`src/rtl/axis_tx_arbiter.sv`:
```
// N:1 round-robin packet arbiter for AXI-Stream sources. The grant is held from the first beat through the accepted tlast beat.
// Define PKT_LEN_EN to report each forwarded packet's byte length and source port.
module axis_tx_arbiter #(
  parameter int N_PORTS = 2,
  parameter int DATA_W  = 64,
  parameter int LEN_W   = 16,
  localparam int GW     = (N_PORTS > 1) ? $clog2(N_PORTS) : 1,
  localparam int KW     = DATA_W / 8
) (
  input  logic                      axis_aclk,
  input  logic                      axis_aresetn,
  input  logic [N_PORTS-1:0]        s_axis_tvalid,
  output logic [N_PORTS-1:0]        s_axis_tready,
  input  logic [N_PORTS*DATA_W-1:0] s_axis_tdata,
  input  logic [N_PORTS*KW-1:0]     s_axis_tkeep,
  input  logic [N_PORTS-1:0]        s_axis_tlast,
  output logic                      m_axis_tvalid,
  input  logic                      m_axis_tready,
  output logic [DATA_W-1:0]         m_axis_tdata,
  output logic [KW-1:0]             m_axis_tkeep,
  output logic                      m_axis_tlast,
  output logic [GW-1:0]             grant_port,
  output logic                      busy,
  output logic                      pkt_len_valid,
  output logic [LEN_W-1:0]          pkt_len_bytes,
  output logic [GW-1:0]             pkt_len_port
);

  typedef enum logic {IDLE, BUSY} state_t;

  state_t            state_reg;
  logic [GW-1:0]     grant_reg;
  logic [DATA_W-1:0] port_data [N_PORTS];
  logic [KW-1:0]     port_keep [N_PORTS];
  logic              in_busy;
  logic              beat_acc;
  logic              beat_last;
  logic              pick_found;
  logic [GW-1:0]     pick_idx;
  int                idx;

  assign in_busy = (state_reg == BUSY);

  generate
    for (genvar gi = 0; gi < N_PORTS; gi++) begin : g_port
      assign port_data[gi]     = s_axis_tdata[gi*DATA_W +: DATA_W];
      assign port_keep[gi]     = s_axis_tkeep[gi*KW +: KW];
      assign s_axis_tready[gi] = in_busy && (grant_reg == GW'(gi)) && m_axis_tready;
    end
  endgenerate

  // Pass-through of the granted port; outputs are forced to zero outside a grant.
  assign m_axis_tvalid = in_busy && s_axis_tvalid[grant_reg];
  assign m_axis_tdata  = in_busy ? port_data[grant_reg] : '0;
  assign m_axis_tkeep  = in_busy ? port_keep[grant_reg] : '0;
  assign m_axis_tlast  = in_busy && s_axis_tlast[grant_reg];

  assign beat_acc   = m_axis_tvalid && m_axis_tready;
  assign beat_last  = beat_acc && m_axis_tlast;
  assign grant_port = grant_reg;
  assign busy       = in_busy;

  // Scan from the farthest candidate back toward grant+1, so the nearest requester wins.
  always_comb begin
    pick_found = 1'b0;
    pick_idx   = grant_reg;
    idx        = 0;
    for (int k = N_PORTS; k >= 1; k--) begin
      idx = int'(grant_reg) + k;
      if (idx >= N_PORTS) idx = idx - N_PORTS;
      if (s_axis_tvalid[GW'(idx)]) begin
        pick_found = 1'b1;
        pick_idx   = GW'(idx);
      end
    end
  end

  always_ff @(posedge axis_aclk or negedge axis_aresetn) begin
    if (!axis_aresetn) begin
      state_reg <= IDLE;
      grant_reg <= GW'(N_PORTS - 1);
    end else begin
      case (state_reg)
        IDLE: begin
          if (pick_found) begin
            grant_reg <= pick_idx;
            state_reg <= BUSY;
          end
        end
        BUSY: begin
          if (beat_last) state_reg <= IDLE;
        end
        default: state_reg <= IDLE;
      endcase
    end
  end

`ifdef PKT_LEN_EN
  localparam int CW = $clog2(KW) + 1;

  logic [LEN_W-1:0] acc_reg;
  logic [LEN_W-1:0] pkt_bytes_reg;
  logic [GW-1:0]    pkt_port_reg;
  logic             pkt_valid_reg;
  logic [CW-1:0]    keep_cnt;
  logic [LEN_W:0]   sum_wide;
  logic [LEN_W-1:0] sum_sat;

  assign keep_cnt = CW'($countones(m_axis_tkeep));
  assign sum_wide = {1'b0, acc_reg} + {{(LEN_W + 1 - CW){1'b0}}, keep_cnt};
  // Clamp at all-ones rather than wrapping on very long packets.
  assign sum_sat  = sum_wide[LEN_W] ? {LEN_W{1'b1}} : sum_wide[LEN_W-1:0];

  always_ff @(posedge axis_aclk or negedge axis_aresetn) begin
    if (!axis_aresetn) begin
      acc_reg       <= '0;
      pkt_bytes_reg <= '0;
      pkt_port_reg  <= '0;
      pkt_valid_reg <= 1'b0;
    end else begin
      pkt_valid_reg <= 1'b0;
      if (beat_acc) begin
        if (m_axis_tlast) begin
          acc_reg       <= '0;
          pkt_valid_reg <= 1'b1;
          pkt_bytes_reg <= sum_sat;
          pkt_port_reg  <= grant_reg;
        end else begin
          acc_reg <= sum_sat;
        end
      end
    end
  end

  assign pkt_len_valid = pkt_valid_reg;
  assign pkt_len_bytes = pkt_bytes_reg;
  assign pkt_len_port  = pkt_port_reg;
`else
  assign pkt_len_valid = 1'b0;
  assign pkt_len_bytes = '0;
  assign pkt_len_port  = '0;
`endif

endmodule

```
`config.mk`:
```
export PLATFORM = asap7
export DESIGN_NAME = axis_tx_arbiter
export DESIGN_NICKNAME = d
export VERILOG_FILES = /design/src/rtl/axis_tx_arbiter.sv
export SDC_FILE = /design/constraint.sdc
export NUM_CORES = 1
export LEC_CHECK = 0
export ABC_AREA = 1
export BUFFER_PORTS_ARGS = -buffer_cell BUFx2_ASAP7_75t_R
export CORE_MARGIN = 1
export CORE_UTILIZATION = 30
export CORNER = BC
export CTS_CLUSTER_SIZE = 12
export DETAILED_ROUTE_END_ITERATION = 10
export HOLD_SLACK_MARGIN = 6.0
export PLACE_DENSITY = 0.87
export SYNTH_ARGS = -nofsm -noshare
export SYNTH_HDL_FRONTEND = slang
export SYNTH_SLANG_ARGS = --single-unit
```
`constraint.sdc`:
```
# times in ps, capacitances in fF
create_clock -name axis_aclk -period 282 [get_ports axis_aclk]
set_clock_uncertainty 5 [all_clocks]
set_input_delay 56.4 -clock axis_aclk [delete_from_list [all_inputs] [get_ports axis_aclk]]
set_output_delay 56.4 -clock axis_aclk [all_outputs]
set_load 0.5 [all_outputs]
```
-- Word-level counts from Yosys, hierarchy flattened
Cells that the tools add are included.
- add/sub/neg operators: 4
- $lt $le $gt $ge: 6
- reduce and logical (&&, ||, !) cells: 10
- mux-type cells: 25
- bitwise operators: 3
- operators by type and width (kind ; count):
    $mux W64 ; 4
    $mux W8 ; 4
    $mux W1 ; 16
    $logic_and A1 B1 Y1 ; 8
    $lt A1 B3 Y1 const B ; 2
    $ge A2 B2 Y1 const B ; 2
    $add A1 B2 Y3 const B ; 1
    $ge A3 B2 Y1 const B ; 1
    $reduce_and A3 Y1 ; 1
    $add A1 B1 Y2 const B ; 1
    $lt A1 B2 Y1 const B ; 1
    $not A1 Y1 ; 2
    $not A1 Y2 ; 1
    $pmux W1 S2 ; 1
    $reduce_bool A2 Y1 ; 1
    $sub A1 B1 Y1 const B ; 2
- register bits after elaboration: 2
- bits of input ports: 151
- logic and storage cells: 50
- output and inout port bits: 96

-- Depth between registers and ports, before layout
Gate-level depths: netlist of the first run.
- depth in word-level cells: 10
- depth in mapped cells: 6
- mapped depth without buffers: 5

-- Least setup slack after synthesis of the first run
OpenSTA, ideal clock, no wires.
- path type: reg2out
- start point: register state_reg (netlist: busy)
- end point: output m_axis_tdata[0]
- stages on the path, launching flop included: 4
- arrival: 129.2 ps
- setup slack: 91.4 ps
- path through: DFFASRHQNx1 > NOR2x2 > BUFx6f > AO22x2
- cells in the longest elaborated chain, start to end: 1
- ends and longest elaborated chain (item ; line ; source):
    from (decl) ; 31 ; state_t state_reg;
    from (signal assigned) ; 80 ; state_reg <= IDLE;
    from (signal assigned) ; 87 ; state_reg <= BUSY;
    from (signal assigned) ; 91 ; if (beat_last) state_reg <= IDLE;
    $mux W64 ; 54 ; assign m_axis_tdata = in_busy ? port_data[grant_reg] : '0;
    to (decl) ; 19 ; output logic [DATA_W-1:0] m_axis_tdata,
Every way passes these cells.

-- Worst setup path after layout of the first run
- start point: register grant_reg (netlist: grant_port)
- end point: output m_axis_tdata[38]
- cells in the longest elaborated chain, start to end: 5
- ends and longest elaborated chain (item ; line ; source):
    from (decl) ; 32 ; logic [GW-1:0] grant_reg;
    from (signal assigned) ; 81 ; grant_reg <= GW'(N_PORTS - 1);
    from (signal assigned) ; 86 ; grant_reg <= pick_idx;
    $not A1 Y2 (not written as such) ; 54 ;
    $mux W64 (not written as such) (3 in a row) ; 54 ;
    $mux W64 ; 54 ;
Every way passes these cells. The select of a mux whose other input is x is not followed.

==> results.txt, run 1 <==
The end of the worst register-to-register path is busy. Of the total synthesized cell area, the portion taken by full adders, half adders and majority gates is 0. For this run, global-route usage on M4 was measured as 0.0779. For this block, the initial DRC count from the detailed router was 38. After clock tree synthesis, the clock-pin slew on the worst setup and hold paths is 5 ps. The number of instances in the synthesized netlist is 127. For this configuration, the core starts out at a cell density of 0.305. Among all cell types in the netlist, the one instantiated most often is AO22x2_ASAP7_75t_R. The highest-utilization routing layer at the global route stage is M3. The flop-to-flop setup slack is 143 ps. The diode insertion count for antenna repair is 0.

The maximum ir drop on the vdd rail came out at 6.25 mV. The post-synthesis compound-gate area fraction is 0.655. The post-route clock period utilization is 0.938. The remaining routing DRC violations is 0. The final route contains 2444 vias. Among all stages on the critical path, the largest delay is contributed by DFFASRHQNx1_ASAP7_75t_R.

The kind of start point of the critical path is a flip-flop. The worst path required time came out at 221 ps. The critical path endpoint category is an output pin. The overall die area came out at 88.0 sq um.

The register bit count reported by yosys came out at 2. The largest total area in the synthesized netlist belongs to AO22x2_ASAP7_75t_R. Of all flip-flops after synthesis, the portion carrying an async set or reset was 1.00.

The power per cell area is 24200 nW/um^2. The clock latency of the later-clocked register in the worst-skew pair came out at 24 ps. The largest fanout on the critical path came out at 45. Setup repair after global routing left no endpoint under its margin. The H-tree depth came out at 1.

The count of filler cells inserted in the layout came out at 313. The share of synthesized area in the top cell type comes to 0.624. A synthesized cell averages 0.129 sq um. The average wire per standard cell is 2.00 um.

The TritonCTS clock tree is done. The standard-cell row count is 27. The global-route wire length before repair is 1200 um. The number of max-capacitance violations reported is 0.

Counting cells, the worst reg-to-reg path comes to 6. Summing all flip-flop and latch instances after layout gives 0.758 sq um. The number of slew-limit violations in the final report came out at 0.

The via count of the first global-routing pass came to 2471. The number of buffer and inverter stages on the critical path came out at 4. The vias per cell is 6.05.

Grouping stages by cell kind, the critical path spends the most delay in buffers and inverters. The register area share after synthesis is 0.0464. The count of different cell masters after synthesis came out at 16.

By count the netlist is led by AO22x2_ASAP7_75t_R, BUFx2_ASAP7_75t_R, NAND2x1_ASAP7_75t_R. The quantity of I/O buffers inserted on ports came out at 228. The combinational family with the most area after synthesis is compound AO/OA/AOI/OAI gates. The arrival time of data at the critical path endpoint is 203 ps. The fraction of layout instances using a drive strength above 1 came out at 0.903.

In this run the critical register-to-register path is launched from grant_port. In this run the vertical extent of the chip is 9.38 um. The final layout net count came out at 503. The die is 9.38 um wide. The share of the synthesized netlist area taken by xor and xnor gates is 0.00981. The sink count of the clock tree came out at 2. In this run the standard cell core region covers 53.5 sq um. The length of the first detailed-routing pass in iterations is 3. The detail route stage leaves a number of antenna-violating nets equal to 0. The flow ran to the end, and the final reports show no timing, DRC or antenna violations. The transition time at the pin with the least slew margin came out at 88.1 ps. The largest stage delay on the critical path came out at 40 ps. The final setup violation count came out at 0. The count of boundary I/O pins is 247. The critical path class is flip-flop to output pin. The cell area after synthesis is 16.3 sq um. The combined area of the multi-input logic cells is 12.2 sq um.

The basic-gate share of the synthesized area counting and, or, nand and nor cells is 0.0821. For this run, the share of the core covered by cells in the final layout is 0.621. Across every metal layer, demand over resource in global routing totals 0.106.

The setup TNS came out at 0 ps. The area added between synthesis and finish is 103%. The most used flip-flop cell after synthesis is DFFASRHQNx1_ASAP7_75t_R. The number of clock buffers added by TritonCTS is 3. Headroom to the max-slew limit came out at 0.725.

The hold violation total from the final report came out at 0. After legalization and detailed placement, the total HPWL measured 729 um. The number of warnings issued by yosys is 1. The detailed-route wire length came out at 807 um. The leakage power of the design came out at 17.4 nW. The critical path starts at grant_port. The total overflow left after global routing is 0. The signal on the critical path passes through BUFx6f -> BUFx3 -> NOR2x2 -> BUFx3 -> AO22x2 -> BUFx2. By area the synthesized netlist is led by AO22x2_ASAP7_75t_R, BUFx2_ASAP7_75t_R, BUFx6f_ASAP7_75t_R. Routability-driven placement finished with a final weighted congestion of 0.546.

By instance count, the cell type seen most on the critical path is BUFx3_ASAP7_75t_R. The tree is rooted in a BUFx2_ASAP7_75t_R. In the global route stage, M2 resource usage came out at 0.187.

The M3 layer usage reported by global route came out at 0.197. Based on the critical path, the design can be clocked at up to 3780 MHz. The final critical path time including I/O delays and setup is 265 ps. The path category of the worst min-delay check is input pin to asynchronous set/reset pin. The maximum buffer depth of the clock tree is 2. The maximum number of pins on one net before global-route repair came out at 46.
kinds of logic after synthesis:
group,after synthesis
XOR/XNOR,1
buffers and inverters,35
AO/OA/AOI/OAI,73
AND/OR/NAND/NOR,14
flip-flops,2
other,2
power by group:
| group | internal [mW] | switching (mW) | total, mW |
|---|---|---|---|
| Combinational | 0.462 | 0.298 | 0.760 |
| Clock | 0.0139 | 0.00568 | 0.0195 |
| Sequential | 0.0195 | 0.00418 | 0.0237 |
| Total | 0.496 | 0.308 | 0.803 |
sequential cells by signal, summed over array words and instances (netlist names):
name        cells
busy            1
grant_port      1
placed cells by master (no fill, tap or decap):
cell,instances
BUFx2_ASAP7_75t_R,231
XOR2x2_ASAP7_75t_R,1
AO31x2_ASAP7_75t_R,1
TIELOx1_ASAP7_75t_R,18
INVx1_ASAP7_75t_R,1
INVx8_ASAP7_75t_R,1
NAND2x1_ASAP7_75t_R,8
DFFASRHQNx1_ASAP7_75t_R,2
AO22x1_ASAP7_75t_R,2
NOR2x2_ASAP7_75t_R,2
AO22x2_ASAP7_75t_R,70
BUFx6f_ASAP7_75t_R,3
BUFx3_ASAP7_75t_R,4
TIEHIx1_ASAP7_75t_R,2
AND2x2_ASAP7_75t_R,3
AND3x1_ASAP7_75t_R,1
stage by stage:
step                      instances  area (sq um)  hold WS [ps]  power (mW)  setup slack, ps
after floorplan                 145          17.1          25.6       0.516             91.4
after global placement          400          32.9          44.9       0.770             37.4
after detailed placement        400          32.9          45.1       0.779             33.4
after CTS                       403          33.1          20.1       0.800             7.99
after global routing            404          33.2          19.9       0.837             17.0
final                           404          33.2          19.9       0.803             17.4
worst reg2reg max path, stage delays in order, from the launching register on:
cell and delay, ps:
DFFASRHQNx1_ASAP7_75t_R 40, BUFx6f_ASAP7_75t_R 19, BUFx3_ASAP7_75t_R 18, NAND2x1_ASAP7_75t_R 11, NAND2x1_ASAP7_75t_R 10, AO31x2_ASAP7_75t_R 15
NAND2x1_ASAP7_75t_R 8
per-layer routing:
| layer | routed length (um) | part of all wire | vias to the layer above |
|---|---|---|---|
| M1 | - | - | 917 |
| M2 | 223 | 0.28 | 1110 |
| M3 | 318 | 0.39 | 296 |
| M4 | 168 | 0.21 | 121 |
| M5 | 97 | 0.12 | 0 |
| M6 | 0 | 0 | 0 |
| M7 | 0 | 0 | - |
how the worst max path moves through the flow:
stage                  endpoint  depth (start not counted)
2_1_floorplan   m_axis_tdata[0]                          3
3_3_place_gp   m_axis_tdata[38]                          5
3_5_place_dp   m_axis_tdata[38]                          5
4_1_cts        m_axis_tdata[38]                          5
5_1_grt        m_axis_tdata[38]                          6
6_report       m_axis_tdata[38]                          6
cell type report:
cell class              instances  share of cell area
inverters                       2             0.00570
flip-flops and latches          2              0.0228
clock buffers                   3             0.00658
multi-input cells              88               0.367
tie cells                      20              0.0263
repair buffers                235               0.524
well taps                      54              0.0474
timing repair:
action                                  in CTS  in global routing
endpoints found under the setup margin       0                  1
hold buffers                                 0                  0
setup buffers                                0                  1
resized for setup                            0                  0
No activity file was read; power rests on OpenSTA's default activity.
==> run 2, diff against run 1 <==
--- a/constraint.sdc
+++ b/constraint.sdc
@@ -4,3 +4,3 @@
 set_input_delay 56.4 -clock axis_aclk [delete_from_list [all_inputs] [get_ports axis_aclk]]
 set_output_delay 56.4 -clock axis_aclk [all_outputs]
-set_load 0.5 [all_outputs]
+set_load 1 [all_outputs]
==> run 2 against run 1 <==
Net effect: critical endpoint unchanged; global-route usage decreased by 0.39 points; clock power barely moved; wire length shrank 2.6%; core utilization down 0.27 points; worst setup slack worse by 14 ps; largest power group unchanged; non-clock buffer count is 1 lower; register-to-register slack lost 16 ps; critical path depth shrank 1; hold slack improved by 0.65 ps; flip-flop and latch count unchanged; first-iteration DRC count rose by 21%; die area unchanged.
==> results.txt, run 2 (same netlist as run 1, synthesis figures left out) <==
The flow ran to the end, and the final reports show no timing, DRC or antenna violations. The sequential group share of total power is 0.038. The maximum ir drop on the vdd rail came out at 5.93 mV. The diode insertion count for antenna repair came out at 0. The detailed placer's ending HPWL came out at 707 um. Setup repair after global routing left no endpoint under its margin. Leaving out fill and tap cells, the most frequent cell in the layout is BUFx2_ASAP7_75t_R.

After detailed routing, the average wire length per cell comes to 1.95 um. TritonCTS built the clock tree. The worst setup path is captured at an output pin.

The remaining antenna violation count came out at 0. The critical path class is flip-flop to output pin. Measured on the finished design, the core utilization comes to 0.618. The detailed-route wire length came out at 786 um.

The first global-routing pass estimated 1170 um of wire. The tool flagged a number of max-cap violations equal to 0. The clock root buffer is BUFx2_ASAP7_75t_R. The worst path setup slack after routing came out at 3.75 ps. The number of gates resized after CTS was 0.

Entering global routing, the biggest net connects 46 pins. The remaining routing DRC violations came out at 0. The largest single stage delay on the critical path is 65 ps. The vias per cell is 5.92. Traced cell by cell, the critical path runs through BUFx3 -> NOR2x2 -> BUFx3 -> AO22x2 -> BUFx2. Leaving out fill and tap cells, the most frequent cells in the layout are BUFx2_ASAP7_75t_R, AO22x2_ASAP7_75t_R, TIELOx1_ASAP7_75t_R. The fraction of layout instances using a drive strength above 1 came out at 0.903.

The final setup violation count came out at 0. Clock tree synthesis inserted a total of 3 buffers. The length of the first detailed-routing pass in iterations came out at 2.

After detailed routing, the wire length on M2 is 212 um. The number of buffers inserted for hold repair after clock tree synthesis came out at 0. For this design, the slowest cell found on the critical path is DFFASRHQNx1_ASAP7_75t_R. The M3 layer usage reported by global route is 0.177. The hold violation total from the final report is 0. The leakage power of the design is 17.2 nW. The cell that appears most often on the critical path is BUFx3_ASAP7_75t_R. In the detailed route, the total length drawn on M4 is 170 um. Of the total power, the share spent switching nets is 0.410. The clock latency of the later-clocked register in the worst-skew pair is 23 ps. In this run the count of I/O pins placed on the die edge is 247.

The area added between synthesis and finish is 102%. The kind of start point of the critical path is a flip-flop. The final layout net count is 502.

The overall die area is 88.0 sq um. STA puts the critical path data arrival time at 217 ps. The power per cell area is 25200 nW/um^2.

The flop-to-flop setup slack came out at 128 ps. Clock tree synthesis found a total of 2 sinks. The maximum buffer depth of the clock tree came out at 2. The count of filler cells inserted in the layout came out at 277. At the pin with the least slew margin, the transition time is 83.1 ps. Along the worst path, the maximum fanout reaches 45. For this configuration, the core starts out at a cell density of 0.305. In this run the number of H-tree levels came out at 1.

The M4 track demand over resource came out at 0.0765. After global routing, the most crowded layer is M2. The combinational fraction of design power came out at 0.939.

The post-placement cell area is 32.9 sq um. The M3 layer wire length in the routed design is 294 um. In the global route stage, overall resource usage came out at 0.102. The finished cells cover 33.1 sq um.

For the finished layout, the period the worst path requires is 278 ps. The CTS clock-pin slew for the worst setup and hold paths is 5 ps. Derived from the worst setup path, the maximum achievable clock frequency is 3590 MHz. Summed over all nets, the switching power comes to 0.342 mW. The routing usage on M2 is 0.185. The clock power share is 0.023. The post-route clock period utilization is 0.987. In this run the worst hold path is classified as input pin to asynchronous set/reset pin. The via count of the first global-routing pass is 2399. The post-placement worst setup slack came out at 34.3 ps. The height of the die came out at 9.38 um.

The core region is 53.5 sq um. The setup TNS came out at 0 ps. The internal power contribution came out at 0.492 mW. The number of slew-limit violations in the final report is 0. The standard-cell row count came out at 27. The DRC marker count from the first detailed-route iteration is 46.

The worst path required time is 221 ps. The final weighted congestion in routability-driven placement came out at 0.546. Once the clock tree was built, the setup fixing pass inserted 0 buffers. The max-slew headroom at the worst pin is 0.740.

The chip width came out at 9.38 um. The quantity of I/O buffers inserted on ports is 228. Summing over every cut layer, the via total after detailed routing is 2387. The total congestion overflow is 0.
-- run 2: layout make-up --
| type | instances | area (sq um) | area share |
|---|---|---|---|
| clock buffer | 3 | 0.219 | 0.00661 |
| inverter | 2 | 0.190 | 0.00573 |
| multi-input combinational | 88 | 12.2 | 0.369 |
| sequential | 2 | 0.758 | 0.0229 |
| tap | 54 | 1.57 | 0.0476 |
| tie | 20 | 0.875 | 0.0264 |
| timing repair buffer | 234 | 17.3 | 0.522 |
-- run 2: through the flow --
step | power, mW | cells | hold slack, ps
final | 0.834 | 403 | 20.6
after global routing | 0.871 | 403 | 20.4
after CTS | 0.840 | 403 | 20.6
after detailed placement | 0.819 | 400 | 45.2
after global placement | 0.813 | 400 | 44.9
after floorplan | 0.558 | 145 | 25.6
-- run 2: path summary, 6_finish.rpt --
path,end,cells past startpoint,from
setup / recovery,m_axis_tdata[38],5,grant_port
hold / removal,busy,1,axis_aresetn
setup reg to reg,busy,5,grant_port
hold reg to reg,busy,3,busy
max in group asynchronous,grant_port,1,axis_aresetn
min in group axis_aclk,busy,3,s_axis_tvalid[0]
-- run 2: routing by layer --
layer / vias up / share of wire
M7: - / 0
M6: 0 / 0
M5: 0 / 0.14
M4: 119 / 0.22
M3: 281 / 0.37
M2: 1072 / 0.27
M1: 915 / -
-- run 2: power groups by stage --
stage          registers, mW  logic, mW  clock network [mW]
6_report              0.0316      0.784              0.0192
5_1_grt               0.0321      0.819              0.0200
4_1_cts               0.0318      0.789              0.0193
3_5_place_dp          0.0320      0.787                   0
3_3_place_gp          0.0317      0.781                   0
2_1_floorplan         0.0290      0.529                   0
-- run 2: worst max-delay path: cells and delay by family (launching register included) --
family | cells | cell delay [ps]
simple gates | 1 | 8
flops | 1 | 65
compound gates | 1 | 30
buf+inv | 3 | 76
==> run 3, diff against run 2 <==
ABC_AREA = unset   (was 1)
CORE_UTILIZATION = 38   (was 30)
CTS_CLUSTER_SIZE = 40   (was 12)
PLACE_DENSITY = 0.89   (was 0.87)
==> run 3 against run 2 <==
Net effect: maximum frequency is 3.6% higher; cell count is 36% higher; via count is 29% higher; first-iteration DRC count is 33% higher; hold slack worse by 0.35 ps; register-to-register slack worse by 21 ps; worst setup slack better by 9.8 ps; clock-buffer cell count stayed put; critical path type unchanged.
==> results.txt, run 3 <==
The run finished with clean final reports. Traced cell by cell, the critical path runs through BUFx6f -> AND2x2 -> AO21x1 -> AND2x2 -> BUFx2. The min-delay analysis places its worst path in the category input pin to asynchronous set/reset pin. For the pin with the worst max-slew slack, the measured transition is 115 ps. The standard-cell row count came out at 29.

The flop-to-flop setup slack came out at 107 ps. Yosys attributes the largest share of cell area to AND2x2_ASAP7_75t_R, AO21x1_ASAP7_75t_R, BUFx2_ASAP7_75t_R. The quantity of I/O buffers inserted on ports is 228. The number of instances in the synthesized netlist came out at 277.

The layer flagged by global routing as most heavily used is M3. Among the stages of the critical path, the cell type that occurs most often is AND2x2_ASAP7_75t_R. Setup repair after global routing left no endpoint under its margin. The number of non-filler instances in the completed layout is 547. The count of boundary I/O pins is 247.

The diode insertion count for antenna repair came out at 0. The largest total area in the synthesized netlist belongs to AND2x2_ASAP7_75t_R. The final weighted congestion in routability-driven placement came out at 0.571.

The maximum ir drop on the vdd rail is 6.74 mV. The number of buffers inserted for hold repair after clock tree synthesis came out at 0. In the global route stage, M3 resource usage came out at 0.190.

The final critical path time including I/O delays and setup is 268 ps. The top cell types in the final layout, fill and taps aside, are BUFx2_ASAP7_75t_R, AND2x2_ASAP7_75t_R, AO21x1_ASAP7_75t_R. The hold violation total from the final report came to 0. The overall fraction of global-route tracks in use is 0.107. The combinational fraction of design power is 0.959.

The number of slew-limit violations in the final report is 0. The worst path required time is 221 ps. Measured along the x axis, the die boundary spans 10.1 um. The remaining antenna violation count came out at 0. The leakage power of the design is 29.0 nW. The share of flip-flops with an asynchronous set or reset is 1.00. Across the run, the number of max-cap violations was 0. From bottom edge to top edge, the die measures 10.1 um.

Setup violations remaining at the end of the flow were counted as 0. The placeable core region is 62.6 sq um. In this design, the stage delay of the slowest critical-path cell is 48 ps. The critical path endpoint category is an output pin. In the global route stage, M4 resource usage came out at 0.0845. The sink count of the clock tree came out at 2.

The power per cell area is 26400 nW/um^2. The post-placement cell area is 40.8 sq um. The remaining routing DRC violations is 0.

The final layout net count came out at 642. The cell area after synthesis is 24.6 sq um. The DRC marker count from the first detailed-route iteration is 61. The post-route clock period utilization came out at 0.952.

The design draws 1.09 mW. Including well taps, the total number of placed cells is 544. The register bit count reported by yosys came out at 2. The clock power share came out at 0.018.

The register area share after synthesis came out at 0.0308. The length of the first detailed-routing pass in iterations came out at 3. The utilization after layout is 0.656. After routing the design area is 41.0 sq um.

The internal power contribution is 0.670 mW. The average wire per standard cell came out at 1.69 um. After clock tree synthesis, the clock-pin slew on the worst setup and hold paths is 6 ps.

The fraction of layout instances using a drive strength above 1 is 0.789. The number of buffers added for setup after CTS is 0. The detailed placer's ending HPWL is 811 um. The routing usage on M2 is 0.184. The netlist uses 16 different library cells. TritonCTS built the clock tree. By startpoint and endpoint, the worst setup path is classified as flip-flop to output pin. Data arrives at the worst endpoint at 207 ps. The number of warnings issued by yosys is 1. The library cell used most frequently in the layout, excluding fill and tap cells, is BUFx2_ASAP7_75t_R. By instance count, the leading cell after synthesis is AND2x2_ASAP7_75t_R. Relative to the synthesized area, the layout overhead comes to 66.6%. The maximum number of pins on one net before global-route repair is 77. Among all stages on the critical path, the largest delay is contributed by DFFASRHQNx1_ASAP7_75t_R.

STA classifies the critical path startpoint as a flip-flop. The post-synthesis area per instance is 0.0889 sq um. The max-slew headroom at the worst pin is 0.640. The total congestion overflow is 0. The clock latency of the later-clocked register in the worst-skew pair is 24 ps. The switching fraction of total power came out at 0.383. The area share of the leading cell type in the synthesized netlist came out at 0.522. The setup TNS is 0 ps. The initial utilization of the core area, before any placement, comes to 0.394. After detailed routing, the number of vias per cell comes to 5.65. The top achievable clock speed is 3720 MHz. The detailed-route via count came out at 3091. The share of total power dissipated in sequential elements is 0.023. The via count of the first global-routing pass is 3135. The maximum buffer depth of the clock tree came out at 2.

The first global-routing pass estimated 1410 um of wire. The floorplan step defined a die boundary enclosing 101 sq um. Sorting the synthesized cells by how often they occur yields AND2x2_ASAP7_75t_R, AO21x1_ASAP7_75t_R, BUFx2_ASAP7_75t_R. The number of cells upsized or downsized after cts came out at 0. The H-tree depth is 1. The tree is rooted in a BUFx2_ASAP7_75t_R. Among all flip-flop cells after synthesis, the most frequent one is DFFASRHQNx1_ASAP7_75t_R. The detailed-route wire length is 923 um. The largest fanout on the critical path is 76. The net switching power of the design is 0.416 mW. The number of buffers inserted during clock tree synthesis is 3. The count of filler cells inserted in the layout is 395.
## run 3: cell type report
cell class,instances,area [sq um],area share
Clock buffer,3,0.219,0.00533
Inverter,3,0.146,0.00355
Multi-Input combinational cell,228,20.1,0.490
Sequential cell,2,0.758,0.0185
Tap cell,58,1.69,0.0412
Tie cell,20,0.875,0.0213
Timing Repair Buffer,233,17.2,0.420
## run 3: worst paths after layout
path,endpoint,cells after the start,start
setup / recovery,m_axis_tdata[58],5,grant_port
hold / removal,busy,1,axis_aresetn
setup reg to reg,busy,5,grant_port
hold reg to reg,grant_port,2,busy
max in group asynchronous,grant_port,1,axis_aresetn
min in group axis_aclk,busy,2,s_axis_tvalid[0]
## run 3: worst max-delay path: cells and delay by family (launching register included)
kind,cells,cell delay (ps)
DFF,1,48
and+or+nand+nor,2,48
buffers and inverters,2,42
AOI/OAI and AO/OA,1,16
## run 3: cells by family (layout without fill, tap and decap cells)
family | after synthesis | in the layout | synth area share
simple gates | 152 | 152 | 0.541
compound gates | 75 | 75 | 0.269
buf+inv | 45 | 239 | 0.149
other cells | 2 | 20 | 0.00355
flops | 2 | 2 | 0.0308
xor+xnor | 1 | 1 | 0.00651
## run 3: stage by stage
step	setup slack, ps	hold slack, ps
6_report	13.5	20.2
5_1_grt	14.7	19.5
4_1_cts	33.6	20.1
3_5_place_dp	60.6	45.3
3_3_place_gp	63.4	45.0
2_1_floorplan	86.7	25.6
## run 3: power groups by stage
stage	combinational (mW)	clock, mW	sequential [mW]
2_1_floorplan	0.767	0	0.0259
3_3_place_gp	1.03	0	0.0241
3_5_place_dp	1.04	0	0.0244
4_1_cts	1.05	0.0200	0.0247
5_1_grt	1.09	0.0213	0.0251
6_report	1.04	0.0198	0.0247
## run 3: routing by layer
layer	wire [um]	vias up
M1	-	1267
M2	245	1372
M3	363	320
M4	187	132
M5	127	0
M6	0	0
M7	0	-
